$ cat config.mk
export PLATFORM = ihp-sg13g2
export DESIGN_NAME = uart_console_tx
export DESIGN_NICKNAME = d
export VERILOG_FILES = /design/src/rtl/uart_console_tx.sv
export SDC_FILE = /design/constraint.sdc
export NUM_CORES = 1
export LEC_CHECK = 0
export BUFFER_PORTS_ARGS = -buffer_cell sg13g2_buf_2
export CAP_MARGIN = 25
export CORE_MARGIN = 25
export CORE_UTILIZATION = 45
export DETAILED_ROUTE_END_ITERATION = 12
export HOLD_SLACK_MARGIN = 0.03
export PLACE_DENSITY = 0.64
export SLEW_MARGIN = 40
export SYNTH_ARGS = -nofsm -noshare
export SYNTH_HDL_FRONTEND = slang
export SYNTH_SLANG_ARGS = --single-unit
$ cat constraint.sdc
create_clock -name CLK_undiv -period 1.4 [get_ports CLK_undiv]
set_input_delay 0.21 -clock CLK_undiv [delete_from_list [all_inputs] [get_ports CLK_undiv]]
set_output_delay 0.21 -clock CLK_undiv [all_outputs]
set_load 0.05 [all_outputs]
$ cat src/rtl/uart_console_tx.sv
// uart_console_tx: FIFO-buffered 8N1 UART transmitter with valid/ready back-pressure on the console byte stream.
module uart_console_tx #(
  parameter int CLK_FREQ_HZ = 100000000,
  parameter int BAUD        = 115200,
  parameter int FIFO_DEPTH  = 16
) (
  input  logic                          CLK_undiv,
  input  logic                          RESET_n,
  input  logic [7:0]                    CONSOLE_OUT,
  input  logic                          CONSOLE_OUT_valid,
  output logic                          CONSOLE_OUT_ready,
  output logic                          TX,
  output logic                          BUSY,
  output logic [$clog2(FIFO_DEPTH):0]   FIFO_COUNT
);
  localparam int CLKS_PER_BIT = CLK_FREQ_HZ / BAUD;
  localparam int AW = $clog2(FIFO_DEPTH);
  localparam int CW = AW + 1;
  localparam int TW = $clog2(CLKS_PER_BIT);
  localparam logic [TW-1:0] T_LAST = TW'(CLKS_PER_BIT - 1);
  localparam logic [CW-1:0] FULL = CW'(FIFO_DEPTH);

  if (CLKS_PER_BIT < 2) begin : g_bad_baud
    $error("uart_console_tx: CLK_FREQ_HZ / BAUD must be at least 2");
  end
  if (FIFO_DEPTH < 2 || (FIFO_DEPTH & (FIFO_DEPTH - 1)) != 0) begin : g_bad_depth
    $error("uart_console_tx: FIFO_DEPTH must be a power of 2 and at least 2");
  end

  typedef enum logic [1:0] {IDLE, START, DATA, STOP} state_e;

  state_e          state_q, state_d;
  logic [TW-1:0]   timer_q, timer_d;
  logic [2:0]      idx_q, idx_d;
  logic [7:0]      shift_q, shift_d;
  logic [AW-1:0]   rd_ptr_q, rd_ptr_d, wr_ptr_q, wr_ptr_d;
  logic [CW-1:0]   count_q, count_d;
  logic            ready_q, ready_d;
  logic            tx_q, tx_d;
  logic [7:0]      mem_q [FIFO_DEPTH];
  logic            push, pop, last;

  always_ff @(posedge CLK_undiv or negedge RESET_n) begin
    if (!RESET_n) begin
      state_q  <= IDLE;
      timer_q  <= '0;
      idx_q    <= '0;
      shift_q  <= '0;
      rd_ptr_q <= '0;
      wr_ptr_q <= '0;
      count_q  <= '0;
      ready_q  <= 1'b0;
      tx_q     <= 1'b1;
    end else begin
      state_q  <= state_d;
      timer_q  <= timer_d;
      idx_q    <= idx_d;
      shift_q  <= shift_d;
      rd_ptr_q <= rd_ptr_d;
      wr_ptr_q <= wr_ptr_d;
      count_q  <= count_d;
      ready_q  <= ready_d;
      tx_q     <= tx_d;
    end
  end

  always_ff @(posedge CLK_undiv) begin
    if (push) mem_q[wr_ptr_q] <= CONSOLE_OUT;
  end

  // A STOP bit that ends with data waiting chains straight into the next START.
  always_comb begin
    last    = timer_q == T_LAST;
    pop     = 1'b0;
    state_d = state_q;
    timer_d = last ? '0 : timer_q + TW'(1);
    idx_d   = idx_q;
    shift_d = shift_q;
    case (state_q)
      IDLE: begin
        timer_d = '0;
        if (count_q != '0) begin
          pop     = 1'b1;
          state_d = START;
        end
      end
      START: if (last) begin
        state_d = DATA;
        idx_d   = '0;
      end
      DATA: if (last) begin
        if (idx_q == 3'd7) state_d = STOP;
        else idx_d = idx_q + 3'd1;
      end
      STOP: if (last) begin
        if (count_q != '0) begin
          pop     = 1'b1;
          state_d = START;
        end else state_d = IDLE;
      end
      default: state_d = IDLE;
    endcase
    if (pop) shift_d = mem_q[rd_ptr_q];
  end

  always_comb begin
    push     = CONSOLE_OUT_valid && ready_q;
    wr_ptr_d = wr_ptr_q + AW'(push);
    rd_ptr_d = rd_ptr_q + AW'(pop);
    count_d  = count_q + CW'(push) - CW'(pop);
    ready_d  = count_d < FULL;
  end

  // TX is registered from the next-state view so the line changes only on clock edges.
  always_comb begin
    tx_d = state_d == START ? 1'b0 : state_d == DATA ? shift_d[idx_d] : 1'b1;
    BUSY = state_q != IDLE;
  end

  assign TX                = tx_q;
  assign CONSOLE_OUT_ready = ready_q;
  assign FIFO_COUNT        = count_q;
endmodule
# After elaboration in Yosys (flattened, before gate mapping)
# Memories as Yosys holds them, arrays and structs flattened.
# Cells that the tools add are included.
[op_classes]
n_bitwise = 0
addsub = 6
multipliers = 0
n_shift = 0
n_eq_ne = 7
reduce_logical = 4
muxes = 23
div_mod_pow = 0
order_cmp = 2
[ops]
columns = ["operator", "n"]
rows = [
  ["2-to-1 mux 10 bit", 2],
  ["adder 10 x 1 -> 10 bit (second input constant)", 1],
  ["== test 10 bit (second input constant)", 1],
  ["2-to-1 mux 2 bit", 5],
  ["2-to-1 mux 3 bit", 3],
  ["adder 4 x 1 -> 4 bit", 2],
  ["2-to-1 mux 1 bit", 8],
  ["2-to-1 mux 8 bit", 1],
  ["one-hot mux 2 bit (4 select lines)", 1],
  ["== test 2 bit (second input constant)", 3],
  ["one-hot mux 3 bit (2 select lines)", 1],
  ["adder 5 x 1 -> 5 bit", 1],
  ["less-than comparator 5 bit (second input constant)", 1],
  ["nonzero test 5 bit", 1],
  ["subtractor 5 x 1 -> 5 bit", 1],
  ["== test 2 x 1 -> 1 bit (second input constant)", 2],
  ["less-than comparator 3 x 4 -> 1 bit (second input constant)", 1],
  ["adder 3 x 1 -> 3 bit (second input constant)", 1],
  ["binary-select mux 1 bit (select 3 bit)", 1],
  ["== test 3 bit (second input constant)", 1],
  ["zero test 2 bit", 1],
  ["one-hot mux 1 bit (2 select lines)", 1],
  ["nonzero test 2 bit", 1],
  ["logical AND 1 bit", 1],
]
[word_totals]
wordCells = 52
mem_bits_rw = 128
memories = 1
latchBits = 0
romBits = 0
register_bits = 38
input_bits = 11
[memory_table]
columns = ["name", "depth", "word_bits", "rd", "rd_clocked_by_memory_dff", "wr", "line_no", "text"]
rows = [
  ["mem_q", 16, 8, 1, 0, 1, "40", "logic [7:0] mem_q [FIFO_DEPTH];"],
]

# Depth between registers and ports, before layout
# Gate-level depths: netlist of the first run.
[logic_depth]
depth_word = 9
ltp_mapped = 11
ltp_nobuf = 8

# Worst setup path before layout of the first run
# OpenSTA, ideal clock, no wires.
[synth_timing]
kind = "register to register"
start = "reg count_q[1] (netlist: FIFO_COUNT[1])"
end = "reg count_q[4] (netlist: FIFO_COUNT[4])"
arrival_ns = 1.422
setup_slack_ns = -0.152
n_path_buf = 3
path_stages_with_launch = 11
synth_period_minus_slack_ns = 1.552
setup_time_ns = 0.130
required_time_ns = 1.270
cell_sequence = "dfrbpq_1 > buf_8 > or3_2 > o21ai_1 > or3_1 > buf_8 > and2_2 > buf_8 > and4_1 > a21o_2 > xor2_1"
[synth_between]
elab_chain_cells = 5
elab_cells_between_ends = 6
[synth_lines]
columns = ["element", "line_no", "text"]
rows = [
  ["start: declaration", "37", "logic [CW-1:0] count_q, count_d;"],
  ["start signal: assignment", "61", "count_q <= count_d;"],
  ["nonzero test 5 bit", "82, 96", ""],
  ["2-to-1 mux 1 bit", "82, 96", ""],
  ["2-to-1 mux 1 bit", "95", "STOP: if (last) begin"],
  ["one-hot mux 1 bit (2 select lines)", "79", "case (state_q)"],
  ["subtractor 5 x 1 -> 5 bit *", "110", "count_d = count_q + CW'(push) - CW'(pop);"],
  ["net count_d[4]", "37", ""],
]
# The timed path passes the listed nets; every way through them passes the cells marked *.

# Worst setup path in the final report of the first run
[layout_timing]
start = "reg count_q[2] (netlist: FIFO_COUNT[2])"
end = "reg tx_q (netlist: TX)"
[layout_between]
elab_chain_cells = 9
elab_cells_between_ends = 15
[layout_lines]
columns = ["element", "line_no", "text"]
rows = [
  ["nonzero test 5 bit *", "82, 96", ""],
  ["2-to-1 mux 1 bit", "82, 96", ""],
  ["2-to-1 mux 1 bit", "95", ""],
  ["one-hot mux 1 bit (2 select lines)", "79", ""],
  ["2-to-1 mux 8 bit", "103", "if (pop) shift_d = mem_q[rd_ptr_q];"],
  ["binary-select mux 1 bit (select 3 bit)", "116", "tx_d = state_d == START ? 1'b0 : state_d == DATA ? shift_d[idx_d] : 1'b1;"],
  ["2-to-1 mux 1 bit (implied by the code)", "116", ""],
  ["2-to-1 mux 1 bit", "116", ""],
  ["2-to-1 mux 1 bit *", "116", ""],
  ["end signal: assignment", "63", "tx_q <= tx_d;"],
  ["end: declaration", "39", "logic tx_q, tx_d;"],
]
# Every way passes the cells marked *; elsewhere a longest branch is shown, timed or not. The select of a mux whose other input is x is not followed.

==> flow_summary.yaml, run 1 <==
worst_hold_path:
  hold_path.class: "in -> reg"
cells_and_area:
  n_fill_cell: 1584
  area_growth_pct: 20.0
  fin_cells: 834
  insertedDiodeCount: 0
  fin_util: 0.548
  final_area_um2: 17400
  fin_nets: 840
  drive_gt1_frac: 0.137
routing:
  drtPass1Iterations: 4
  drc_errors: 0
  vias_per_cell: 6.00
  post_drt_wl_per_cell_um: 29.3
  dr_total_vias: 5008
  antenna_left: 0
  routed_wl_mm: 24.4
  drt_iter0_markers: 184
placed_design:
  dp.final_hpwl_mm: 17.7
  post_dp_cell_area_um2: 15800
  port_buffers: 18
  gp_congestion: 0.462
  post-place-cells: 772
die:
  coreArea_um2: 31800
  dieWidth_um: 230
  die_area_um2: 52700
  n_tap_cell: 0
  rows: 47
  start_util: 0.457
  die_y_um: 230
  ioPinCount: 19
status:
  status: "finished with violations"
  failed_checks: "fanout limit"
critical_path:
  cp-end-kind: "register"
  path_class: "reg -> reg"
  cp_max_fo: 8
  startpoint_type: "register"
  crit_required_ns: 1.64
  cp_slowest_cell: "or3_2"
  critPathArrivalTime_ns: 1.61
  crit_chain: "or3_2, o21ai_1, or3_1, and2_2, buf_8, a221oi_1, a221oi_1, nand4_1"
  cp_common_cell: "a221oi_1"
  cpPeakStageDelay_ns: 0.20
sta:
  drv_fanout: 1
  rsz0062_at_grt: "true"
  hold_slack_ns: 0.0552
  period_minus_slack_ns: 1.37
  setup_viol: 0
  tightest_slew_ns: 0.243
  finalHoldViolations: 0
  maxSlewHeadroom: 0.903
  maxClockFrequency_ghz: 0.728
  period_share: 0.981
  maxSlewViolCount: 0
  finClkSkew_ns: 0.00407
global_routing:
  grt_max_degree: 17
  grt_pass1_wl_mm: 38.3
  grt.total_usage: 0.0639
  grt_overflow_total: 0
  grt_pass1_vias: 5535
  antenna_found_initial: 0
synth:
  synth_comb_area_leader: "multiplexers"
  yosys_warnings: 1
  ys_ff_latch: 166
  synth.largest_area_cell: "dfrbpq_1"
  synth_top_area_share: 0.560
  synthTopCellsByArea: "dfrbpq_1, mux2_1, mux4_1"
  syn_inst: 597
  synth_compound_area_frac: 0.0373
  synth.avg_cell_area_um2: 24.3
  synth-simple-area-share: 0.0669
  muxShareOfSynthArea: 0.261
  synthXorXnorAreaFrac: 0.0230
  netlist_area_um2: 14500
  synth_seq_area_share: 0.560
  yosysUniqueCellTypes: 39
power:
  p_leak_nw: 1030
  p_per_area_nw_per_um2: 659
  ir_drop_uv: 7600
clock_network:
  cts_root_buf: "buf_8"
  cts_max_level: 5
  clk_pin_slew_ns: 0.03
  cts_tree: "done"
  cts_buffers: 49
  clk_latency_ns: 0.37
  cts_sinks: 166
  clockBufferDepth: 3
run:
  maxCapViolCount: 0
report_power, final:
| part | total [mW] | switching [mW] | internal [mW] |
|---|---|---|---|
| sequential | 6.39 | 0 | 6.39 |
| clock | 4.98 | 1.57 | 3.41 |
| combinational | 0.110 | 0.0903 | 0.0192 |
final cells by class:
class	count	area [um2]	area share
clock buffer	50	1510	0.0867
sequential	166	8140	0.467
tie	128	929	0.0533
timing repair buffer	117	1100	0.0631
inverter	12	67.1	0.00385
clock inverter	6	32.7	0.00187
multi-input combinational	355	5640	0.324
layout by cell type, fill, tap and decap left out, types with 13 or more instances in the layout:
cell	Yosys	final
buf_16	1	16
xnor2_1	18	18
mux4_1	35	35
nor2_1	35	35
dfrbpq_1	166	162
buf_1	41	68
tiehi	1	128
nand2_1	17	16
buf_2	5	31
mux2_1	135	135
o21ai_1	15	15
inv_1	11	17
buf_8	7	39
a21oi_1	15	13
flip-flops by register name, summed over array words and instances, names as in the netlist:
signal             flops
shift_q                8
state_q                2
timer_q               10
mem_q                128
FIFO_COUNT             5
TX                     1
wr_ptr_q               4
idx_q                  3
rd_ptr_q               4
CONSOLE_OUT_ready      1
layer usage:
layer | routed length (um) | vias up | global-route usage
Metal1 | - | 2658 | -
Metal2 | 12900 | 2282 | 0.156
Metal3 | 11100 | 66 | 0.105
Metal4 | 453 | 2 | 0
Metal5 | 1 | - | 0
cells in the mapped netlist (all sizes together):
cell    number
o21ai       15
nand3        8
nand2       17
nor4         3
a22oi       12
and2         7
tiehi        1
or2          4
buf         63
nand4        7
nor3        11
or3          2
mux2       135
xnor2       18
and4         3
a221oi       6
xor2         5
dfrbpq     166
nand2b       3
a21o         4
a21oi       15
and3         1
mux4        35
inv         12
nand3b       1
nor2        36
nor2b        7
worst max-delay path: cells and delay by family (launching register included):
family          cells  cell delay, ns
simple gates        4            0.63
buf+inv             1            0.10
compound gates      3            0.33
flops               1            0.18
kinds of logic after synthesis:
family                 count (synthesis)
flip-flops                           166
AO/OA/AOI/OAI                         52
other                                  1
buffers and inverters                 75
multiplexers                         170
AND/OR/NAND/NOR                      110
XOR/XNOR                              23
final timing paths:
kind	start	end	slack [ns]	cells after the start
worst max-delay path	FIFO_COUNT[2]	TX	0.03	8
worst min-delay path	CONSOLE_OUT[1]	mem_q[6][1]	0.06	2
worst max register to register	FIFO_COUNT[2]	TX	0.03	8
worst min register to register	wr_ptr_q[0]	wr_ptr_q[0]	0.31	1
max in group asynchronous	RESET_n	state_q[1]	0.96	3
min in group asynchronous	RESET_n	shift_q[0]	0.09	1
what timing repair did:
action                     4_1_cts  5_1_grt
resized for setup                3        8
cloned                           0        0
hold endpoints to repair         1        0
hold buffers                     1        0
setup endpoints to repair        2       13
pin swaps                        1        9
setup buffers                    0        5
stage by stage:
| step | setup TNS (ns) | total power, mW | setup slack (ns) |
|---|---|---|---|
| CTS | 0 | 11.5 | 0.00186 |
| floorplan | -0.194 | 6.51 | -0.0714 |
| global route | -0.185 | 11.8 | -0.0541 |
| detailed placement | -0.0263 | 6.55 | -0.0263 |
| global placement | -0.000958 | 6.55 | -0.000958 |
| finish | 0 | 11.5 | 0.0270 |
Power figures use the tool's default switching activity.
==> run 2: changes to the inputs <==
--- a/config.mk
+++ b/config.mk
@@ -11,7 +11,9 @@
 export CORE_UTILIZATION = 45
 export DETAILED_ROUTE_END_ITERATION = 12
 export HOLD_SLACK_MARGIN = 0.03
+export MAX_ROUTING_LAYER = Metal4
 export PLACE_DENSITY = 0.64
+export SKIP_LAST_GASP = 1
 export SLEW_MARGIN = 40
 export SYNTH_ARGS = -nofsm -noshare
 export SYNTH_HDL_FRONTEND = slang
==> run 2 against run 1 <==
- the flow finishes with violations (fanout limit, setup timing)
- core utilization about the same
- maximum frequency decreased by 2.1%
- clock power barely moved
- via count is 0.70% higher
- total power about the same
- worst hold slack got worse by 0.00067 ns
- final cell count is the same
- setup slack got worse by 0.030 ns
- critical path depth grew 2
==> flow_summary.yaml, run 2 (same netlist as run 1, synthesis figures left out) <==
clock_network:
  cts_buffers: 49
  clk_latency_ns: 0.37
  clockBufferDepth: 3
  cts_tree: "done"
  clk_pin_slew_ns: 0.03
  cts_sinks: 166
  cts_max_level: 5
  cts_root_buf: "buf_8"
global_routing:
  grt_pass1_wl_mm: 38.4
  grt.total_usage: 0.0884
  grt_overflow_total: 0
  grt_max_degree: 17
  grt_pass1_vias: 5567
  antenna_found_initial: 0
cells_and_area:
  final_common_cell: "dfrbpq_1"
  final_cell_mix: "dfrbpq_1, mux2_1, tiehi, buf_1, buf_8"
  fin_cells: 834
  top_register: "mem_q"
  insertedDiodeCount: 0
  drive_gt1_frac: 0.138
  area_growth_pct: 20.0
  fin_nets: 840
  fin_util: 0.548
  final_area_um2: 17400
  largestRegisters: "mem_q: 128 flops, timer_q: 10 flops, shift_q: 8 flops"
  largest_reg_flops: 128
placed_design:
  dp_slack_ns: -0.0263
  port_buffers: 18
  post_dp_cell_area_um2: 15800
  gp_congestion: 0.565
  post-place-cells: 772
  dp.final_hpwl_mm: 17.7
sta:
  tightest_slew_ns: 0.256
  tns_ns: -0.00250
  maxClockFrequency_ghz: 0.713
  period_minus_slack_ns: 1.40
  finalHoldViolations: 0
  rsz0062_at_grt: "true"
  maxSlewHeadroom: 0.898
  period_share: 1.00
  setup_viol: 1
  finClkSkew_ns: 0.00610
  maxSlewViolCount: 0
  drv_fanout: 1
  setup_ws_ns: -0.00250
critical_path:
  crit_required_ns: 1.65
  reg2reg_setup_slack_ns: -0.003
  reg2regPathDepth: 10
  reg2reg_to: "TX"
  startpoint: "timer_q[8]"
  critPathArrivalTime_ns: 1.65
  worstReg2RegStart: "timer_q[8]"
  cp-end-kind: "register"
  crit_end: "TX"
  path_class: "reg -> reg"
  startpoint_type: "register"
  cp_max_fo: 5
die:
  dieWidth_um: 230
  ioPinCount: 19
  rows: 47
  die_y_um: 230
  die_area_um2: 52700
  start_util: 0.457
  coreArea_um2: 31800
  n_tap_cell: 0
status:
  failed_checks: "fanout limit, setup timing"
  status: "finished with violations"
routing:
  post_drt_wl_per_cell_um: 29.4
  antenna_left: 0
  drc_errors: 0
  dr_total_vias: 5043
  drt_iter0_markers: 249
  routed_wl_mm: 24.5
  drtPass1Iterations: 4
  vias_per_cell: 6.05
power:
  p_per_area_nw_per_um2: 659
  p_leak_nw: 1020
  ir_drop_uv: 7610
worst_hold_path:
  min-delay-start: "CONSOLE_OUT[1]"
  hold_path.class: "in -> reg"
run:
  maxCapViolCount: 0
-- run 2: worst max-delay path, stage by stage (launching register included) --
cell and delay, ns:
dfrbpq_1 0.18, nor2b_2 0.11, nand4_1 0.17, buf_2 0.15, o21ai_1 0.09, and3_2 0.19, buf_1 0.10, inv_1 0.05
a221oi_1 0.11, o21ai_1 0.09, nand4_1 0.05
-- run 2: area by class of cell --
class	instances	area [um2]
Timing Repair Buffer	117	1100
Fill cell	1585	14400
Sequential cell	166	8140
Tie cell	128	929
Multi-Input combinational cell	355	5640
Clock inverter	6	32.7
Inverter	12	67.1
Clock buffer	50	1510
-- run 2: metal layers --
| layer | wire (um) | global-route usage | part of all wire |
|---|---|---|---|
| Metal3 | 11100 | 0.105 | 0.45 |
| Metal5 | 0 | - | 0 |
| Metal4 | 196 | 0 | 0.0080 |
| Metal2 | 13200 | 0.156 | 0.54 |
-- run 2: worst min-delay path by stage --
stage,end,depth (start not counted)
global placement,wr_ptr_q[0],1
global route,mem_q[7][2],2
finish,mem_q[6][1],2
floorplan,shift_q[3],2
detailed placement,wr_ptr_q[0],1
CTS,mem_q[7][2],2
-- run 2: where the power goes --
group	switching [mW]	internal, mW
Clock	1.57	3.41
Sequential	0	6.39
Combinational	0.0906	0.0192
Total	1.66	9.82
-- run 2: through the flow --
| step | total power [mW] | hold WS, ns |
|---|---|---|
| 3_3_place_gp | 6.55 | 0.295 |
| 6_report | 11.5 | 0.0545 |
| 3_5_place_dp | 6.55 | 0.301 |
| 4_1_cts | 11.5 | 0.0349 |
| 5_1_grt | 11.8 | 0.0346 |
| 2_1_floorplan | 6.51 | 0.279 |
-- run 2: what timing repair did --
item | CTS | global route
setup buffers | 0 | 5
resized for setup | 3 | 9
endpoints found under the hold margin | 1 | 0
pin swaps | 0 | 9
endpoints found under the setup margin | 2 | 14
hold buffers | 1 | 0
